`config.mk`:
```
export PLATFORM = asap7
export DESIGN_NAME = mmio_timer
export DESIGN_NICKNAME = d
export VERILOG_FILES = /design/src/rtl/mmio_timer.sv
export SDC_FILE = /design/constraint.sdc
export NUM_CORES = 1
export LEC_CHECK = 0
export BUFFER_PORTS_ARGS = -buffer_cell BUFx4_ASAP7_75t_R
export CAP_MARGIN = 20
export CORE_MARGIN = 2.5
export CORE_UTILIZATION = 60
export CORNER = BC
export CTS_CLUSTER_DIAMETER = 15
export DETAILED_ROUTE_END_ITERATION = 10
export GPL_ROUTABILITY_DRIVEN = 1
export PLACE_DENSITY = 0.86
export SLEW_MARGIN = 20
export SYNTH_ARGS = -nofsm -noshare
export SYNTH_HDL_FRONTEND = slang
export SYNTH_SLANG_ARGS = --single-unit
```
`constraint.sdc`:
```
# times in ps, capacitances in fF
create_clock -name CLK -period 500 [get_ports CLK]
set_input_delay 25 -clock CLK [delete_from_list [all_inputs] [get_ports CLK]]
set_output_delay 25 -clock CLK [all_outputs]
set_load 1 [all_outputs]
```
`src/rtl/mmio_timer.sv`:
```
// Memory-mapped 32-bit timer/compare peripheral with a level interrupt on COUNT == COMPARE.
// Optional prescaler register at offset 0x10 is built when TIMER_PRESCALER_EN is defined.
module mmio_timer #(
    parameter logic [31:0] BASE_ADDR = 32'h0000_1000,
    parameter int          WIDTH     = 32
) (
    input  logic             CLK,
    input  logic             RESET_N,
    input  logic [31:0]      daddr,
    input  logic [WIDTH-1:0] ddata_w,
    input  logic             MemWrite,
    input  logic             MemRead,
    output logic [WIDTH-1:0] rdata,
    output logic             hit,
    output logic             irq
);

    localparam logic [2:0] OFF_CTRL    = 3'd0;
    localparam logic [2:0] OFF_COUNT   = 3'd1;
    localparam logic [2:0] OFF_COMPARE = 3'd2;
    localparam logic [2:0] OFF_STATUS  = 3'd3;
    localparam logic [2:0] OFF_PRESC   = 3'd4;

    localparam logic [WIDTH-1:0] ONE = {{(WIDTH-1){1'b0}}, 1'b1};

    // Bus: MemWrite/MemRead are single-cycle strobes with no back-pressure;
    // a store is committed on the rising edge it is sampled, loads are combinational.
    logic [2:0] reg_off;
    logic       wr_en;
    logic       wr_ctrl;
    logic       wr_count;
    logic       wr_compare;
    logic       wr_status;
    logic       unused_addr_bits;

    logic             ctrl_en;
    logic             ctrl_auto_reload;
    logic             ctrl_irq_en;
    logic [WIDTH-1:0] count_q;
    logic [WIDTH-1:0] compare_q;
    logic             status_match;

    logic             tick;
    logic             match_now;
    logic [WIDTH-1:0] count_next;

    assign reg_off          = daddr[4:2];
    assign unused_addr_bits = ^daddr[1:0];
    assign hit              = (daddr[31:5] == BASE_ADDR[31:5]);
    assign wr_en            = hit & MemWrite;
    assign wr_ctrl          = wr_en && (reg_off == OFF_CTRL);
    assign wr_count         = wr_en && (reg_off == OFF_COUNT);
    assign wr_compare       = wr_en && (reg_off == OFF_COMPARE);
    assign wr_status        = wr_en && (reg_off == OFF_STATUS);

`ifdef TIMER_PRESCALER_EN
    logic             wr_presc;
    logic [WIDTH-1:0] presc_q;
    logic [WIDTH-1:0] presc_cnt_q;

    assign wr_presc = wr_en && (reg_off == OFF_PRESC);
    assign tick     = ctrl_en && (presc_cnt_q == presc_q);

    always_ff @(posedge CLK) begin
        if (!RESET_N) begin
            presc_q <= '0;
        end else if (wr_presc) begin
            presc_q <= ddata_w;
        end
    end

    // Prescale counter restarts on disable or reprogramming so the first tick is a full period away.
    always_ff @(posedge CLK) begin
        if (!RESET_N || !ctrl_en || wr_presc) begin
            presc_cnt_q <= '0;
        end else if (tick) begin
            presc_cnt_q <= '0;
        end else begin
            presc_cnt_q <= presc_cnt_q + ONE;
        end
    end
`else
    assign tick = ctrl_en;
`endif

    // Match check and tick use the pre-write COMPARE and EN values of this cycle.
    assign match_now = tick && (count_q == compare_q);

    always_comb begin
        count_next = count_q;
        if (wr_count) begin
            count_next = ddata_w;
        end else if (tick) begin
            if (match_now && ctrl_auto_reload) begin
                count_next = '0;
            end else begin
                count_next = count_q + ONE;
            end
        end
    end

    always_ff @(posedge CLK) begin
        if (!RESET_N) begin
            ctrl_en          <= 1'b0;
            ctrl_auto_reload <= 1'b0;
            ctrl_irq_en      <= 1'b0;
        end else if (wr_ctrl) begin
            ctrl_en          <= ddata_w[0];
            ctrl_auto_reload <= ddata_w[1];
            ctrl_irq_en      <= ddata_w[2];
        end
    end

    always_ff @(posedge CLK) begin
        if (!RESET_N) begin
            count_q <= '0;
        end else begin
            count_q <= count_next;
        end
    end

    always_ff @(posedge CLK) begin
        if (!RESET_N) begin
            compare_q <= '0;
        end else if (wr_compare) begin
            compare_q <= ddata_w;
        end
    end

    // A new match outranks a simultaneous write-1-clear so no event is lost.
    always_ff @(posedge CLK) begin
        if (!RESET_N) begin
            status_match <= 1'b0;
        end else if (match_now) begin
            status_match <= 1'b1;
        end else if (wr_status && ddata_w[0]) begin
            status_match <= 1'b0;
        end
    end

    assign irq = status_match & ctrl_irq_en;

    always_comb begin
        rdata = '0;
        if (hit && MemRead) begin
            case (reg_off)
                OFF_CTRL:    rdata = {{(WIDTH-3){1'b0}}, ctrl_irq_en, ctrl_auto_reload, ctrl_en};
                OFF_COUNT:   rdata = count_q;
                OFF_COMPARE: rdata = compare_q;
                OFF_STATUS:  rdata = {{(WIDTH-1){1'b0}}, status_match};
`ifdef TIMER_PRESCALER_EN
                OFF_PRESC:   rdata = presc_q;
`endif
                default:     rdata = '0;
            endcase
        end
    end

endmodule

```
==> summary.txt, run 1 <==
Run status
  • Run status: finished clean

Power and ir drop
  • Max VDD drop: about 3500 uV
  • Pwr per Cell Area: approximately 5300 nW/um^2
  • Final total power: roughly 0.43 mW
  • Lkg Pwr: 56.1 nW

Clocking
  • CTS Buf Count: 9
  • Root buf cell: BUFx4
  • CTS sink cnt: just under 70
  • Hold bufs inserted after CTS: 0
  • Clock-pin slew on the worst setup and hold paths: 18 ps
  • Clock buffer depth: 2
  • Clk Latency, worst-skew pair: between 40 and 50 ps
  • H-tree level count: 3
  • Post-CTS sizing: 0
  • Post-CTS setup buffers: 0
  • TritonCTS clock tree: done

Route
  • Antenna Nets Post-Route: 0
  • DRT iter0 DRCs: approximately 160
  • Routed M2 length: roughly 580 um
  • DRC viols: 0
  • DR vias/cell: about 8.2
  • Final WL: roughly 1800 um
  • WL M3: ~800 um
  • Drt first pass iters: 4
  • M4 Wirelength: about 300 um
  • Drt wl/cell: about 2.5 um
  • Routed vias: a little under 6000

Logic synthesis
  • Syn nets: approximately 630
  • Sequential element share of the synthesized area: between 20% and 30%
  • Synth Cell Area: ~70 um^2
  • Post-synth cell types: 33
  • Synth async-reset ratio: 0%
  • Count of yosys warnings during synthesis: 1
  • Syn_area_per_cell: approximately 0.12 um^2
  • Top cell type's share of synthesized area: between 20% and 30%
  • Yosys top cell by area: DFFHQNx1
  • Seq cells post-synth: 68
  • Synth Flop Type: DFFHQNx1
  • Syn Inst Count: roughly 560
  • Synth area leaders: DFFHQNx1, OA211x2, OA22x2

Timing
  • Final setup vio count: 0
  • Max Slew Vio Count: 0
  • Max_slew headroom: between 30% and 40%
  • Clock Skews: roughly 3.7 ps
  • Worst-margin pin slew: 214 ps
  • Achievable Freq: approximately 3300 MHz
  • TNS Setup: 0 ps
  • RSZ-0062 raised after global routing: false
  • Minimum clock period: roughly 300 ps
  • Period utilisation layout: between 60% and 70%
  • Endpoints failing hold: 0

GRT
  • Number of global-route vias before repair: between 5000 and 6000
  • GRT M2 Usage: 17.2%
  • Pin count of the biggest net entering global routing: 70
  • Global route hottest layer: M2
  • Global-route usage over all layers: under 10%
  • GR Util M3: about 16%
  • Global-route wire length before repair: around 2700 um
  • M4 usage: between 5 and 6%
  • GRT overflow: 0

Floorplanning
  • Std cell rows: 38
  • Die ar.: between 200 and 250 um^2
  • Die Width: between 15 and 20 um
  • Core Area: about 110 um^2
  • Initial Utilization: 62.9%
  • Die height: between 15 and 20 um
  • I/O Pins: 102

Placed design
  • Post-DP HPWL: around 1300 um
  • Dpl cell area: about 78 um^2
  • Post-placement cell count: 690
  • IO buf count: slightly below 100
  • Routability cong.: between 0.6 and 0.7

Worst setup path
  • Crit path required time: ~480 ps
  • CP max stage cell: OR3x1
  • Worst path cell trace: BUFx4 > OR4x1 > OR5x1 > OR3x1 > OR3x1 > BUFx3 > NOR2x1 > BUFx4
  • CP Max Fanout: 19
  • WP data arrival: 278 ps
  • Worst Setup Start Kind: input port
  • R2r worst-path depth: 7
  • CP max stage delay: between 60 and 70 ps
  • Critical path class: input port to primary output
  • Crit. End Element: primary output

Finish
  • Cell area after layout: around 80 um^2
  • Most frequent cells in the layout: BUFx4, DFFHQNx1, NAND2x1
  • Commonest non-fill, non-tap cell in the layout: BUFx4
  • Fillers: 553
  • Fin nets: approximately 700
  • Fraction of layout instances using a drive strength above 1: a little over two fifths
  • N_diodes: 0
  • Post-route insts no fill: a little over 700
  • Area grow syn2layout: 17.3%

Min path
  • Hold Path Depth: 2
  • Worst Hold Class: input port to register

Run
  • Max_cap viols: 0
-- sequential cells by signal, summed over array words and instances, names as in the netlist --
register / cells
compare_q: 32
ctrl_auto_reload: 1
ctrl_irq_en: 1
ctrl_en: 1
status_match: 1
count_q: 32
-- where the power goes --
| group | switching (mW) | internal, mW | total [mW] |
|---|---|---|---|
| Combinational | 0.0138 | 0.0226 | 0.0365 |
| Sequential | 0.00121 | 0.205 | 0.206 |
| Clock | 0.0777 | 0.109 | 0.187 |
| Total | 0.0927 | 0.337 | 0.430 |
-- path summary, 6_finish.rpt --
kind | startpoint | to | slack [ps]
worst max register to register | count_q[17] | count_q[29] | 200
worst min-delay path | ddata_w[5] | compare_q[5] | 2
worst min register to register | status_match | status_match | 54
worst max-delay path | daddr[8] | rdata[20] | 197
-- routing by layer --
metal	vias to the layer above	share of wire, %
M3	510	46
M6	0	0
M4	78	17
M7	-	0
M2	3083	32
M1	2182	-
M5	4	4.8
-- worst max-delay path: cells and delay by family --
family                 cells  cell delay [ps]
buffers and inverters      3               81
and+or+nand+nor            5              161
-- through the flow --
step / worst slack (ps) / utilization (%) / hold WS [ps]
4_1_cts: 199 / 73.1 / 1.09
3_3_place_gp: 177 / 71.1 / 53.4
5_1_grt: 190 / 73.8 / 0.0324
2_1_floorplan: 239 / - / 36.1
3_5_place_dp: 174 / 71.1 / 53.7
6_report: 197 / 73.8 / 2.34
-- synthesized netlist by cell type, types with 7 or more instances --
cell and number:
INVx1 47, BUFx2 48, AO32x1 14, OA21x2 18, NAND2x1 53, AND4x1 11
OA211x2 44, AND3x1 33, OA22x2 33, AO22x1 7, XNOR2x2 27, DFFHQNx1 68
OR3x1 22, OR4x1 8, NOR2x1 40, AOI22x1 11, AO21x1 35
-- layout make-up --
class                      instances  area (um^2)  area share [%]
sequential                        68         19.8            24.6
clock inverter                     1       0.0729          0.0905
clock buffer                      15         2.13            2.64
timing repair buffer             112         11.1            13.8
multi-input combinational        397         43.1            53.5
tap                               76         2.22            2.75
inverter                          47         2.06            2.55
-- logic make-up after synthesis --
logic type	Yosys count	synth area share (%)
buffers and inverters	96	8.31
XOR/XNOR	28	6.54
AND/OR/NAND/NOR	193	25.7
AO/OA/AOI/OAI	176	30.6
flip-flops	68	28.9
(Power assumes the default switching activity.)
==> inputs of run 2 (changes only) <==
--- a/config.mk
+++ b/config.mk
@@ -8,12 +8,12 @@
 export BUFFER_PORTS_ARGS = -buffer_cell BUFx4_ASAP7_75t_R
 export CAP_MARGIN = 20
 export CORE_MARGIN = 2.5
-export CORE_UTILIZATION = 60
+export CORE_UTILIZATION = 57
 export CORNER = BC
 export CTS_CLUSTER_DIAMETER = 15
 export DETAILED_ROUTE_END_ITERATION = 10
 export GPL_ROUTABILITY_DRIVEN = 1
-export PLACE_DENSITY = 0.86
+export PLACE_DENSITY = 0.83
 export SLEW_MARGIN = 20
 export SYNTH_ARGS = -nofsm -noshare
 export SYNTH_HDL_FRONTEND = slang
==> constraint.sdc (replaced) <==
# times in ps, capacitances in fF
create_clock -name CLK -period 280 [get_ports CLK]
set_input_delay 14 -clock CLK [delete_from_list [all_inputs] [get_ports CLK]]
set_output_delay 14 -clock CLK [all_outputs]
set_load 1 [all_outputs]
==> summary.txt, run 2 (synthesized netlist as in run 1, its figures left out) <==
Worst setup path
  • Most used cell along the critical path: AND4x1
  • CP Max Fanout: 21 (+2)
  • Crit path required time: 326 ps (-149 ps)
  • FF-to-FF Start: count_q[23]
  • Reg2reg setup slack: 17 ps (-183 ps)
  • RR Endpoint: count_q[22]
  • Crit. End Element: register
  • R2r worst-path depth: 7 (unchanged)
  • Worst Setup Start Kind: register
  • Critical path class: register to register
  • CP max stage cell: DFFHQNx1
  • WP data arrival: 308 ps (+30 ps)
  • CP max stage delay: 54 ps (-7 ps)
  • Crit path buf inv count: 0 (-3)
  • Worst path cell trace: XNOR2x2 > AND4x1 > AND5x1 > AND4x1 > NAND2x1 > AND4x1 > AO32x1
  • CP delay by family, top: simple AND/OR/NAND/NOR gates

Finish
  • Commonest non-fill, non-tap cell in the layout: BUFx4
  • Area of the multi-input gates: 43.1 um^2 (unchanged)
  • N_diodes: 0 (unchanged)
  • Top Registers: compare_q: 32 flops, count_q: 32 flops
  • Fraction of layout instances using a drive strength above 1: 45.6% (+3.7 points)
  • Most frequent cells in the layout: BUFx4, DFFHQNx1, NAND2x1
  • Fillers: 585 (+5.8%)
  • Sequential cell area: 19.8 um^2 (unchanged)
  • Fin nets: 747 (+6.3%)
  • Area grow syn2layout: 22.1%

Power and ir drop
  • Final total power: 0.737 mW (+72%)
  • Pwr per Cell Area: 8790 nW/um^2 (+65%)
  • Max VDD drop: 6110 uV (+76%)
  • Lkg Pwr: 60.0 nW (+6.9%)

Floorplanning
  • I/O Pins: 102 (unchanged)
  • Die Width: 16.0 um (+1.8%)
  • Core Area: 115 um^2 (+5.2%)
  • Die ar.: 255 um^2 (+3.6%)
  • Std cell rows: 39 (+2.6%)
  • Die height: 16.0 um (+1.8%)
  • Initial Utilization: 59.7% (-3.1 points)

Timing
  • Endpoints failing hold: 0 (unchanged)
  • Max_slew headroom: 65.8% (+33 points)
  • Period utilisation layout: roughly 94%
  • Min Hold Slack: 1.59 ps (-0.745 ps)
  • TNS Setup: 0 ps (unchanged)
  • Final setup vio count: 0 (unchanged)
  • Worst-margin pin slew: 109 ps (-104 ps)
  • Final worst setup slack: 17.4 ps (-180 ps)
  • Achievable Freq: 3810 MHz
  • Clock Skews: 3.67 ps (-0.0185 ps)
  • RSZ-0062 raised after global routing: false
  • Minimum clock period: between 200 and 300 ps
  • Max Slew Vio Count: 0 (unchanged)

GRT
  • Pin count of the biggest net entering global routing: 70 (unchanged)
  • Global-route usage over all layers: 8.24% (-0.23 points)
  • Global-route wire length before repair: 2800 um (+3.2%)
  • Number of global-route vias before repair: 5422 (+2.5%)
  • GRT overflow: 0 (unchanged)

Placed design
  • Worst Setup Slack post-DPL: 17.8 ps (-156 ps)
  • Routability cong.: 0.604 (+0.43%)
  • IO buf count: 99 (unchanged)
  • Post-DP HPWL: 1330 um (+3.2%)

Route
  • Routed vias: 5909 (+0.89%)
  • DRC viols: 0 (unchanged)
  • Antenna Nets Post-Route: 0 (unchanged)
  • Drt wl/cell: 2.37 um (-4.4%)
  • Final WL: 1810 um (+1.7%)
  • DRT iter0 DRCs: 116 (-25%)
  • DR vias/cell: 7.75 (-5.2%)
  • Drt first pass iters: 4 (unchanged)

Clocking
  • Clk Latency, worst-skew pair: 49 ps (about the same)
  • H-tree level count: 3 (unchanged)
  • Clock-pin slew on the worst setup and hold paths: 18 ps (about the same)
  • Hold bufs inserted after CTS: 32 (+32)
  • CTS Buf Count: 9 (unchanged)
  • Root buf cell: BUFx4
  • Clock buffer depth: 2 (unchanged)
  • Post-CTS sizing: 0 (unchanged)
  • CTS sink cnt: 68 (unchanged)
  • Post-CTS setup buffers: 0 (unchanged)
  • TritonCTS clock tree: done

Min path
  • Worst Hold Class: input port to register
  • Hold Path Depth: 3 (+1)
  • Hold_sp: ddata_w[30]
  • Hold EP: compare_q[30]

Run status
  • Run status: finished clean

Run
  • Max_cap viols: 0 (unchanged)
-- run 2: area by class of cell --
class / count / area share (%)
Sequential cell: 68 / 23.7
Timing Repair Buffer: 156 / 17.5
Clock buffer: 14 / 2.07
Inverter: 47 / 2.45
Multi-Input combinational cell: 397 / 51.4
Clock inverter: 2 / 0.174
Tap cell: 78 / 2.71
-- run 2: through the flow --
| stage | area [um^2] | util (%) | instances |
|---|---|---|---|
| detailed placement | 79.5 | 69.2 | 713 |
| floorplan | 68.6 | - | 561 |
| finish | 83.8 | 73.0 | 762 |
| CTS | 83.7 | 72.9 | 761 |
| global route | 83.8 | 73.0 | 762 |
| global placement | 79.5 | 69.2 | 713 |
-- run 2: worst reg2reg max path, stage delays in order, from the launching register on --
cell      delay (ps)
DFFHQNx1          54
XNOR2x2           28
AND4x1            22
AND5x1            30
AND4x1            28
NAND2x1           10
AND4x1            51
AO32x1            37
-- run 2: worst max-delay path by stage --
stage,cells past startpoint,endpoint,slack [ps],from
2_1_floorplan,7,count_q[31],19,count_q[0]
3_3_place_gp,7,count_q[29],22,count_q[23]
3_5_place_dp,7,count_q[29],18,count_q[23]
4_1_cts,7,count_q[29],21,count_q[23]
5_1_grt,7,count_q[29],14,count_q[23]
6_report,7,count_q[22],17,count_q[23]
-- run 2: power breakdown --
| part | internal, mW | switching [mW] |
|---|---|---|
| Clock | 0.154 | 0.141 |
| Sequential | 0.366 | 0.000579 |
| Combinational | 0.0471 | 0.0284 |
| Total | 0.567 | 0.170 |
-- run 2: layer usage --
layer / routed length [um] / vias to the layer above / GRT usage [%] / part of all wire (%)
M1: - / 2270 / - / -
M2: 625 / 3118 / 17.2 / 35
M3: 835 / 462 / 15.9 / 46
M4: 287 / 59 / 4.83 / 16
M5: 57 / 0 / 2.21 / 3.2
M6: 0 / 0 / 0 / 0
M7: 0 / - / 0 / 0
==> inputs of run 3 (changes only) <==
--- a/config.mk
+++ b/config.mk
@@ -7,13 +7,14 @@
 export LEC_CHECK = 0
 export BUFFER_PORTS_ARGS = -buffer_cell BUFx4_ASAP7_75t_R
 export CAP_MARGIN = 20
+export CORE_ASPECT_RATIO = 0.9
 export CORE_MARGIN = 2.5
 export CORE_UTILIZATION = 57
 export CORNER = BC
 export CTS_CLUSTER_DIAMETER = 15
 export DETAILED_ROUTE_END_ITERATION = 10
 export GPL_ROUTABILITY_DRIVEN = 1
-export PLACE_DENSITY = 0.83
+export PLACE_DENSITY = 0.8
 export SLEW_MARGIN = 20
 export SYNTH_ARGS = -nofsm -noshare
 export SYNTH_HDL_FRONTEND = slang
==> summary.txt, run 3 (synthesized netlist as in run 1, its figures left out) <==
Floorplanning
  • Initial Utilization: 59.7% (about the same)
  • Die Width: 16.6 um (+3.7%)
  • Core Area: 115 um^2 (about the same)
  • Die height: 15.4 um (-3.5%)
  • Std cell rows: 37 (-5.1%)
  • Die ar.: 255 um^2 (about the same)
  • I/O Pins: 102 (unchanged)

Power and ir drop
  • P_int: 0.553 mW (-2.4%)
  • Seq pwr share: 51.4% (+1.7 points)
  • Pwr per Cell Area: 8510 nW/um^2 (-3.2%)
  • Lkg Pwr: 60.8 nW (+1.4%)
  • NetSw: 0.162 mW (-5.0%)
  • Final total power: 0.715 mW (-3.0%)
  • Combinational share of power: 10.6% (+0.3 points)
  • Max VDD drop: 3120 uV (-49%)
  • Clock power frac: 38.1% (-1.9 points)
  • Switching Share: 22.6% (-0.47 points)

Route
  • DR vias/cell: 7.82 (+0.81%)
  • Drt first pass iters: 4 (unchanged)
  • DRT iter0 DRCs: 175 (+51%)
  • DRC viols: 0 (unchanged)
  • Drt wl/cell: 2.44 um (+3.1%)
  • Antenna Nets Post-Route: 0 (unchanged)
  • Routed vias: 5957 (+0.81%)
  • Final WL: 1860 um (+3.1%)

Worst setup path
  • Crit. End Element: register
  • Crit path required time: 325 ps (about the same)
  • Worst Setup Start Kind: register
  • Critical path class: register to register
  • CP Max Fanout: 8 (-62%)
  • WP data arrival: 306 ps (-2 ps)

Placed design
  • Post-placement cell count: 714 (+0.14%)
  • Dpl cell area: 80.0 um^2 (+0.55%)
  • Routability cong.: 0.599 (-0.91%)
  • Post-DP HPWL: 1390 um (+4.5%)
  • IO buf count: 99 (unchanged)

Finish
  • Most frequent cells in the layout: BUFx4, DFFHQNx1, NAND2x1
  • Fillers: 637 (+8.9%)
  • Sequential cell area: 19.8 um^2 (unchanged)
  • Fraction of layout instances using a drive strength above 1: 45.9% (+0.32 points)
  • N_diodes: 0 (unchanged)
  • Area of the multi-input gates: 43.1 um^2 (unchanged)
  • Cell area after layout: 84.0 um^2 (+0.24%)
  • Post-route insts no fill: 762 (unchanged)
  • Fin nets: 751 (+0.54%)
  • Top Registers: compare_q: 32 flops, count_q: 32 flops
  • Area grow syn2layout: 22.4%
  • Commonest non-fill, non-tap cell in the layout: BUFx4

Timing
  • TNS Setup: 0 ps (unchanged)
  • Worst-margin pin slew: 103 ps (-6.79 ps)
  • Achievable Freq: 3830 MHz (+0.69%)
  • RSZ-0062 raised after global routing: false
  • Max_slew headroom: 67.9% (+2.1 points)
  • Max Slew Vio Count: 0 (unchanged)
  • Min Hold Slack: 2.27 ps (+0.677 ps)
  • Endpoints failing hold: 0 (unchanged)
  • Minimum clock period: 261 ps (-1.80 ps)
  • Period utilisation layout: 93.2% (-0.64 points)
  • Clock Skews: 3.26 ps (-0.408 ps)
  • Final setup vio count: 0 (unchanged)

Clocking
  • Root buf cell: BUFx4
  • H-tree level count: 3 (unchanged)
  • Clock buffer depth: 2 (unchanged)
  • Clock-pin slew on the worst setup and hold paths: 17 ps (about the same)
  • Clk Latency, worst-skew pair: 48 ps (about the same)
  • CTS sink cnt: 68 (unchanged)
  • TritonCTS clock tree: done
  • CTS Buf Count: 9 (unchanged)

GRT
  • Pin count of the biggest net entering global routing: 70 (unchanged)
  • GRT overflow: 0 (unchanged)
  • Global-route usage over all layers: 8.58% (+0.34 points)
  • Number of global-route vias before repair: 5513 (+1.7%)
  • Global-route wire length before repair: 2870 um (+2.5%)

Min path
  • Worst Hold Class: input port to register

Run status
  • Run status: finished clean

Run
  • Max_cap viols: 0 (unchanged)
==> run 3: worst max-delay path, cell delays in order, from the launching register on <==
cell and delay [ps]:
DFFHQNx1 52, OR5x1 36, OR3x2 35, OR3x2 37, OR4x2 40, NOR2x1 11, XNOR2x2 25, AO22x2 18
==> run 3: per-stage QoR <==
stage | utilization [%] | setup slack, ps
2_1_floorplan | - | 18.8
3_5_place_dp | 69.6 | 20.6
5_1_grt | 73.1 | 14.6
3_3_place_gp | 69.6 | 21.3
6_report | 73.1 | 19.2
4_1_cts | 73.1 | 23.8
==> run 3: timing repair <==
action | CTS | global route
hold endpoints to repair | 66 | 0
gates resized for setup | 0 | 0
setup buffers | 0 | 0
hold buffers | 32 | 0
==> run 3: power groups by stage <==
stage / Combinational (mW) / Sequential, mW / Clock [mW]
6_report: 0.0758 / 0.367 / 0.272
5_1_grt: 0.0783 / 0.367 / 0.283
4_1_cts: 0.0753 / 0.367 / 0.273
3_5_place_dp: 0.0653 / 0.381 / 0
3_3_place_gp: 0.0651 / 0.381 / 0
2_1_floorplan: 0.0264 / 0.380 / 0
==> run 3: final cells by class <==
| class | count | area share [%] |
|---|---|---|
| Clock buffer | 16 | 2.05 |
| Multi-Input combinational cell | 397 | 51.3 |
| Tap cell | 74 | 2.57 |
| Inverter | 47 | 2.45 |
| Sequential cell | 68 | 23.6 |
| Timing Repair Buffer | 160 | 18.0 |
==> run 3: layer usage <==
layer,track usage (%),routed length [um],up-vias
M5,3.81,109,0
M3,16.6,889,454
M1,-,-,2278
M4,3.34,220,76
M2,18.1,642,3149
M6,0,0,0
M7,0,0,-
==> run 3: worst paths after layout <==
check | to | slack [ps] | start | depth (start not counted)
worst max register to register | count_q[31] | 19 | count_q[2] | 7
worst max-delay path | count_q[31] | 19 | count_q[2] | 7
worst min register to register | status_match | 55 | status_match | 2
worst min-delay path | compare_q[26] | 2 | ddata_w[26] | 3
